File: src/rtl/rca16_pipe_sub.sv
// rtl/rca16_pipe_sub.sv - pipelined ripple-borrow subtractor, one 4-bit slice per stage
// Valid/ready handshake on both sides; the whole pipe advances or stalls together.

module rca16_pipe_sub #(
    parameter int W = 16
) (
    input  logic         clk,
    input  logic         rst,
    input  logic         in_valid,
    output logic         in_ready,
    input  logic [W-1:0] a,
    input  logic [W-1:0] b,
    input  logic         bin,
    output logic         out_valid,
    input  logic         out_ready,
    output logic [W-1:0] d,
    output logic         bout
);

    localparam int STAGES = W / 4;

    logic en;

    assign en       = ~out_valid | out_ready;
    assign in_ready = en;

    function automatic logic [4:0] sub4(input logic [3:0] x, input logic [3:0] y, input logic bi);
        logic [3:0] s;
        logic       br;
        s  = '0;
        br = bi;
        for (int i = 0; i < 4; i++) begin
            s[i] = x[i] ^ y[i] ^ br;
            br   = (~x[i] & y[i]) | (~(x[i] ^ y[i]) & br);
        end
        return {br, s};
    endfunction

    genvar k;
    generate
        for (k = 0; k < STAGES; k++) begin : g_st
            // DW difference bits are resolved after this stage; HW operand bits still pending
            localparam int DW = 4 * (k + 1);
            localparam int HW = W - DW;

            logic          vld_q;
            logic          brw_q;
            logic [DW-1:0] dlo_q;
            logic [DW-1:0] dlo_d;
            logic [3:0]    a_sl;
            logic [3:0]    b_sl;
            logic          bin_sl;
            logic          vld_d;
            logic [4:0]    res_d;

            assign res_d = sub4(a_sl, b_sl, bin_sl);

            if (k == 0) begin : g_first
                assign a_sl   = a[3:0];
                assign b_sl   = b[3:0];
                assign bin_sl = bin;
                assign vld_d  = in_valid & in_ready;
                assign dlo_d  = res_d[3:0];
            end else begin : g_next
                assign a_sl   = g_st[k-1].g_fwd.ahi_q[3:0];
                assign b_sl   = g_st[k-1].g_fwd.bhi_q[3:0];
                assign bin_sl = g_st[k-1].brw_q;
                assign vld_d  = g_st[k-1].vld_q;
                assign dlo_d  = {res_d[3:0], g_st[k-1].dlo_q};
            end

            always_ff @(posedge clk) begin
                if (rst) begin
                    vld_q <= 1'b0;
                    brw_q <= 1'b0;
                    dlo_q <= '0;
                end else if (en) begin
                    vld_q <= vld_d;
                    brw_q <= res_d[4];
                    dlo_q <= dlo_d;
                end
            end

            if (HW > 0) begin : g_fwd
                logic [HW-1:0] ahi_q;
                logic [HW-1:0] bhi_q;
                logic [HW-1:0] ahi_d;
                logic [HW-1:0] bhi_d;

                if (k == 0) begin : g_first
                    assign ahi_d = a[W-1:4];
                    assign bhi_d = b[W-1:4];
                end else begin : g_next
                    assign ahi_d = g_st[k-1].g_fwd.ahi_q[HW+3:4];
                    assign bhi_d = g_st[k-1].g_fwd.bhi_q[HW+3:4];
                end

                always_ff @(posedge clk) begin
                    if (rst) begin
                        ahi_q <= '0;
                        bhi_q <= '0;
                    end else if (en) begin
                        ahi_q <= ahi_d;
                        bhi_q <= bhi_d;
                    end
                end
            end
        end
    endgenerate

    assign out_valid = g_st[STAGES-1].vld_q;
    assign d         = g_st[STAGES-1].dlo_q;
    assign bout      = g_st[STAGES-1].brw_q;

endmodule

File: config.mk
export PLATFORM = asap7
export DESIGN_NAME = rca16_pipe_sub
export DESIGN_NICKNAME = d
export VERILOG_FILES = /design/src/rtl/rca16_pipe_sub.sv
export SDC_FILE = /design/constraint.sdc
export NUM_CORES = 1
export LEC_CHECK = 0
export BUFFER_PORTS_ARGS = -buffer_cell BUFx4_ASAP7_75t_R
export CAP_MARGIN = 5
export CELL_PAD_IN_SITES_DETAIL_PLACEMENT = 0
export CELL_PAD_IN_SITES_GLOBAL_PLACEMENT = 2
export CORE_AREA = 1.2 1.2 17.5 12.9
export CORNER = BC
export DETAILED_ROUTE_END_ITERATION = 10
export DIE_AREA = 0 0 18.7 14.1
export GPL_TIMING_DRIVEN = 1
export PLACE_DENSITY = 0.88
export SLEW_MARGIN = 10
export SYNTH_ARGS = -nofsm -noshare
export SYNTH_HDL_FRONTEND = slang
export SYNTH_SLANG_ARGS = --single-unit
File: constraint.sdc
# times in ps, capacitances in fF
create_clock -name clk -period 190 [get_ports clk]
set_input_delay 28.5 -clock clk [delete_from_list [all_inputs] [get_ports clk]]
set_output_delay 28.5 -clock clk [all_outputs]
set_load 3 [all_outputs]
==> reports/metrics.json, run 1 <==
{
  "report.final.hold_viol_count": 0,
  "drt_iter0_drc": 116,
  "drt_wl_total_um": 1140,
  "numClockSinks": 96,
  "rows": 42,
  "worst_path_largest_cell_delay_ps": 42,
  "hold_path_end": "g_st[0].g_fwd.bhi_q[0]$_SDFFE_PP0P_",
  "setup.reg_to_reg.worst_slack_ps": -24,
  "worstHoldStart": "b[4]",
  "arrival_ps": 255,
  "fillers": 876,
  "dieHeight_um": 14.1,
  "drt_first_pass_iters": 4,
  "ir_drop_mv": 7.59,
  "vias": 4066,
  "grt_first_pass_wirelength_um": 1910,
  "clockRootBuffer": "BUFx4",
  "p_leak_nw": 44.8,
  "grt_util_m3_pct": 9.17,
  "m4_length_um": 78,
  "diodes": 0,
  "placed_cells_incl_taps": 559,
  "ios": 56,
  "grt_max_degree": 46,
  "cts_tree": "done",
  "cts_inserted_buffers": 9,
  "finClkSkew_ps": 3.42,
  "post-dp-hpwl_um": 786,
  "design.die.area_um2": 264,
  "placedInstanceArea_um2": 72.9,
  "via_count_of_the_first_global_routing_pass": 3940,
  "detail_route.wirelength.m2_um": 531,
  "ys_types": 12,
  "route.m3.wl_um": 487,
  "type_of_the_worst_setup_path": "reg -> reg",
  "crit_path_top_delay_cell": "DFFHQNx1",
  "required_ps": 231,
  "clk-insertion-delay-late_ps": 49,
  "final_util_pct": 42.9,
  "failed_checks": "setup timing",
  "initial_utilization_pct": 35.9,
  "fin_ws_ps": -24.2,
  "synth.ff_latch_count": 96,
  "gr-total-overflow": 0,
  "io_buffer_count": 55,
  "final_net_count": 576,
  "period_share_pct": 113,
  "timing.final.setup_violations": 5,
  "m2_usage_pct": 14.3,
  "synthesis.instances": 442,
  "critical_path.top_delay_family": "adder cells",
  "max_cap_violations": 0,
  "hold-path-cell-count": 4,
  "clk_pin_slew_worst_paths_ps": 22,
  "worst-r2r-cell-count": 10,
  "slew-limit-headroom_pct": 75.3,
  "postRouteAntennaNets": 0,
  "cp_cell_sequence": "INVx1 > FAx1 > INVx1 > FAx1 > INVx1 > FAx1 > INVx1 > FAx1 > OAI21x1 > AOI21x1",
  "track_usage_pct": 5.53,
  "final-instance-count-excl-fill": 612,
  "cp-start-kind": "register",
  "area_taken_by_multi_input_logic_gates_um2": 31.6,
  "post_route_cells_drive_above_1_share_pct": 36.4,
  "post_synth_instance_area_um2": 66.1,
  "m4_resource_use_gr_pct": 2.19,
  "core_region_area_um2": 184,
  "worstPathBufferInverterCount": 4,
  "die-width_um": 18.7,
  "timing.fmax_mhz": 4670,
  "synth_seq_area_share_pct": 42.3,
  "h-tree-depth": 3,
  "synthesis.nets": 495,
  "route.detailed.wl_per_inst_um": 1.86,
  "tightestPinTransition_ps": 79.1,
  "regArea_um2": 28.0,
  "slew_violations": 0,
  "total_power_draw_mw": 1.87,
  "period_needed_ps": 214,
  "crit_fanout": 2,
  "gp_routability_congestion": 0.510,
  "final_design_area_no_fill_um2": 79.0,
  "yosysWarningCount": 1,
  "hold_path_class": "in -> reg",
  "global_route.peak_usage_layer": "M2",
  "rsz0062_at_grt": "true",
  "avgSynthCellArea_um2": 0.150,
  "r2r_start": "g_st[1].g_fwd.bhi_q[0]$_SDFFE_PP0P_",
  "end_kind": "register",
  "drt-vias-per-instance": 6.64,
  "run_status": "complete, but fails checks",
  "flow.area_growth_from_synthesis_pct": 19.5,
  "regToRegEndpoint": "g_st[2].dlo_q[11]$_SDFFE_PP0P_",
  "clock_tree_buf_depth": 2,
  "post-route-drc-count": 0,
  "power.density_cell_area_nw_per_um2": 23600,
  "finalSetupTns_ps": -70.1
}
[area by class of cell]
type | count | share of cell area [%]
clock inverter | 1 | 0.0923
tap | 84 | 3.10
sequential | 96 | 35.5
inverter | 50 | 2.84
clock buffer | 15 | 3.16
timing repair buffer | 117 | 15.3
multi-input combinational | 249 | 40.1
[how the worst max path moves through the flow]
stage	from	end	slack (ps)	cells after the start
floorplan	g_st[0].brw_q$_SDFFE_PP0P_	g_st[1].dlo_q[7]$_SDFFE_PP0P_	-14	10
finish	g_st[1].g_fwd.bhi_q[0]$_SDFFE_PP0P_	g_st[2].dlo_q[11]$_SDFFE_PP0P_	-24	10
CTS	g_st[0].brw_q$_SDFFE_PP0P_	g_st[1].dlo_q[7]$_SDFFE_PP0P_	-24	10
global placement	g_st[1].brw_q$_SDFFE_PP0P_	g_st[2].dlo_q[11]$_SDFFE_PP0P_	-19	10
global route	g_st[0].g_fwd.bhi_q[0]$_SDFFE_PP0P_	g_st[1].dlo_q[7]$_SDFFE_PP0P_	-36	10
detailed placement	g_st[1].brw_q$_SDFFE_PP0P_	g_st[2].dlo_q[11]$_SDFFE_PP0P_	-24	10
[timing repair]
item | CTS | global route
pin swaps | 3 | 5
resized for setup | 6 | 6
gates cloned | 2 | 0
setup endpoints to repair | 7 | 23
hold buffers | 25 | 0
hold endpoints to repair | 25 | 0
setup buffers | 8 | 2
[registers in the layout (all words and copies together), names as in the netlist]
name              flops
bout                  1
out_valid             1
d                    16
g_st.dlo_q           24
g_st.brw_q            3
g_st.vld_q            3
g_st.g_fwd.bhi_q     24
g_st.g_fwd.ahi_q     24
[report_power, final]
part / internal, mW / switching [mW]
clock network: 0.351 / 0.261
registers: 0.837 / 0.0406
logic: 0.189 / 0.188
[cells in the mapped netlist, drive strengths merged]
| cell type | n | area [um^2] |
|---|---|---|
| DFFHQN | 96 | 28.0 |
| AOI211 | 54 | 9.45 |
| OA21 | 54 | 5.51 |
| INV | 50 | 2.19 |
| BUF | 47 | 4.29 |
| AOI21 | 42 | 4.90 |
| OAI21 | 41 | 4.78 |
| OR3 | 41 | 3.59 |
| FA | 16 | 3.27 |
| NOR2 | 1 | 0.146 |
[cells by family after synthesis]
| group | count (synthesis) | synth area share (%) |
|---|---|---|
| adder cells (fa/ha/maj) | 16 | 4.94 |
| flip-flops | 96 | 42.3 |
| buffers and inverters | 97 | 9.79 |
| AO/OA/AOI/OAI | 191 | 37.3 |
| AND/OR/NAND/NOR | 42 | 5.65 |
[stage by stage]
step	hold WS [ps]	setup WS [ps]
after floorplan	28.9	-14.3
after global placement	37.9	-18.7
after detailed placement	38.0	-24.4
after CTS	3.55	-24.0
after global routing	2.28	-35.7
final	4.62	-24.2
[metal layers]
metal  share of wire (%)  vias up
M6                     0        0
M1                     -     1649
M7                     0        -
M4                   6.9       39
M3                    43      133
M2                    47     2245
M5                   3.4        0
[worst register-to-register path: stages (launching register included)]
cell and delay, ps:
DFFHQNx1 42, INVx1 12, FAx1 18, INVx1 12, FAx1 17, INVx1 12, FAx1 17, INVx1 13
FAx1 38, OAI21x1 15, AOI21x1 9
[placed cells by master (no fill, tap or decap)]
master and count:
FAx1 16, BUFx6f 14, BUFx12 2, OR3x1 41, BUFx8 2, BUFx2 25, BUFx3 20, NOR2x2 1
INVx2 2, BUFx12f 1, BUFx4f 3, INVx3 2, AOI211x1 54, DFFHQNx3 1, BUFx4 62, BUFx24 2
BUFx16f 1, AOI21x1 42, DFFHQNx1 95, INVx1 47, OAI21x1 41, OA21x2 54
No activity file was read; power rests on OpenSTA's default activity.
==> run 2: changes to the inputs <==
- CTS_CLUSTER_DIAMETER: unset -> 5
- GPL_TIMING_DRIVEN: 1 -> 0
==> reports/metrics.json, run 2 (synthesized netlist as in run 1, its figures left out) <==
{
  "slew-limit-headroom_pct": 83.4,
  "period_needed_ps": 231,
  "detail_route.wirelength.m2_um": 578,
  "run_status": "complete, but fails checks",
  "top_regs": "g_st.dlo_q (24), g_st.g_fwd.ahi_q (24), g_st.g_fwd.bhi_q (24)",
  "end_kind": "register",
  "drt-vias-per-instance": 6.76,
  "design.die.area_um2": 264,
  "finClkSkew_ps": 4.01,
  "numClockSinks": 96,
  "cp_cell_sequence": "INVx1 > FAx1 > INVx1 > FAx1 > INVx1 > FAx1 > INVx1 > FAx1 > OAI21x1 > AOI21x1",
  "vias": 4240,
  "route.detailed.wl_per_inst_um": 2.04,
  "layout.cells.most_common_list": "DFFHQNx1, BUFx4, OA21x2, AOI211x1, INVx1",
  "grt_first_pass_wirelength_um": 2030,
  "p_leak_nw": 44.2,
  "clockRootBuffer": "BUFx4",
  "ir_drop_mv": 9.05,
  "critical_path_depth_in_cells": 10,
  "io_buffer_count": 53,
  "crit_path_top_delay_cell": "FAx1",
  "post-route-drc-count": 0,
  "finalSetupTns_ps": -88.4,
  "diodes": 0,
  "track_usage_pct": 6.07,
  "period_share_pct": 122,
  "post_route_cells_drive_above_1_share_pct": 37.8,
  "final_design_area_no_fill_um2": 79.4,
  "slew_violations": 0,
  "flow.area_growth_from_synthesis_pct": 20.2,
  "route.m3.wl_um": 562,
  "gr-total-overflow": 0,
  "dieHeight_um": 14.1,
  "timing.fmax_mhz": 4320,
  "tightestPinTransition_ps": 53.2,
  "type_of_the_worst_setup_path": "reg -> reg",
  "rsz0062_at_grt": "true",
  "drt_iter0_drc": 60,
  "m4_length_um": 103,
  "drt_wl_total_um": 1280,
  "via_count_of_the_first_global_routing_pass": 4000,
  "hold-path-cell-count": 4,
  "die-width_um": 18.7,
  "hold_path_class": "in -> reg",
  "power.density_cell_area_nw_per_um2": 24300,
  "holdWs_ps": 4.14,
  "final_net_count": 591,
  "clk-insertion-delay-late_ps": 50,
  "worst-r2r-cell-count": 10,
  "postRouteAntennaNets": 0,
  "placedInstanceArea_um2": 74.0,
  "grt_max_degree": 20,
  "fin_ws_ps": -41.3,
  "failed_checks": "setup timing",
  "initial_utilization_pct": 35.9,
  "ios": 56,
  "layout_commonest_cell": "DFFHQNx1",
  "drt_first_pass_iters": 2,
  "rows": 42,
  "post-dp-hpwl_um": 980,
  "clk_pin_slew_worst_paths_ps": 23,
  "max_cap_violations": 0,
  "core_region_area_um2": 184,
  "crit_fanout": 2,
  "cp-start-kind": "register",
  "required_ps": 227,
  "report.final.hold_viol_count": 0,
  "arrival_ps": 268,
  "gp_routability_congestion": 0.525,
  "critical_path.top_delay_family": "adder cells",
  "worst_path_largest_cell_delay_ps": 48,
  "cts_inserted_buffers": 9,
  "timing.final.setup_violations": 6,
  "cts_tree": "done",
  "h-tree-depth": 3,
  "clock_tree_buf_depth": 2,
  "worstPathBufferInverterCount": 4
}
## run 2: changes by cell type in the layout (fill, tap and decap cells not counted), moves of 2 or more
cell	delta
BUFx3	+6
BUFx12	-2
BUFx2	+20
BUFx4f	-3
BUFx24	+2
BUFx8	-2
BUFx6f	-7
## run 2: tightest hold or removal path, delay by kind of cell
kind	cells	cell delay, ps
AO/OA/AOI/OAI	2	11
buffers and inverters	2	27
## run 2: layout make-up
cell class	count	area [um^2]
clock inverter	3	0.219
clock buffer	13	2.67
buffer	46	4.32
timing repair buffer	86	7.93
inverter	50	2.22
fill	887	105
tap	84	2.45
sequential	96	28.0
multi-input combinational	249	31.6
## run 2: metal layers
layer / vias up / GRT usage (%) / share of wire (%)
M7: - / 0 / 0
M6: 0 / 0 / 0
M5: 0 / 1.42 / 2.8
M4: 36 / 2.29 / 8.0
M3: 177 / 10.8 / 44
M2: 2348 / 15.2 / 45
M1: 1679 / - / -
## run 2: power by group
group          leakage, nW  internal (mW)  switching [mW]
Clock                 2.66          0.401           0.274
Combinational         26.0          0.186           0.191
Sequential            15.5          0.836          0.0428
## run 2: what timing repair did
item                                   in CTS  in global routing
pin swaps                                   4                  2
setup endpoints to repair                   8                  8
hold buffers                               25                  0
setup buffers                               6                  2
endpoints found under the hold margin      25                  0
gates resized for setup                     2                  1
## run 2: final timing paths
check                                         to                       start  slack (ps)
min reg2reg               out_valid$_SDFFE_PP0P_  g_st[2].vld_q$_SDFFE_PP0P_          39
max                           d[15]$_SDFFE_PP0P_  g_st[2].brw_q$_SDFFE_PP0P_         -41
max reg2reg                   d[15]$_SDFFE_PP0P_  g_st[2].brw_q$_SDFFE_PP0P_         -41
min          g_st[0].g_fwd.ahi_q[7]$_SDFFE_PP0P_                       a[11]           4
## run 2: per-stage QoR
stage	utilization, %	total power [mW]	worst slack [ps]	instances
final	43.1	1.93	-41.3	627
after global routing	43.1	1.98	-52.8	627
after CTS	42.9	1.94	-41.8	625
after detailed placement	40.1	1.27	-38.7	579
after global placement	40.1	1.27	-40.3	579
after floorplan	-	1.18	-14.3	442
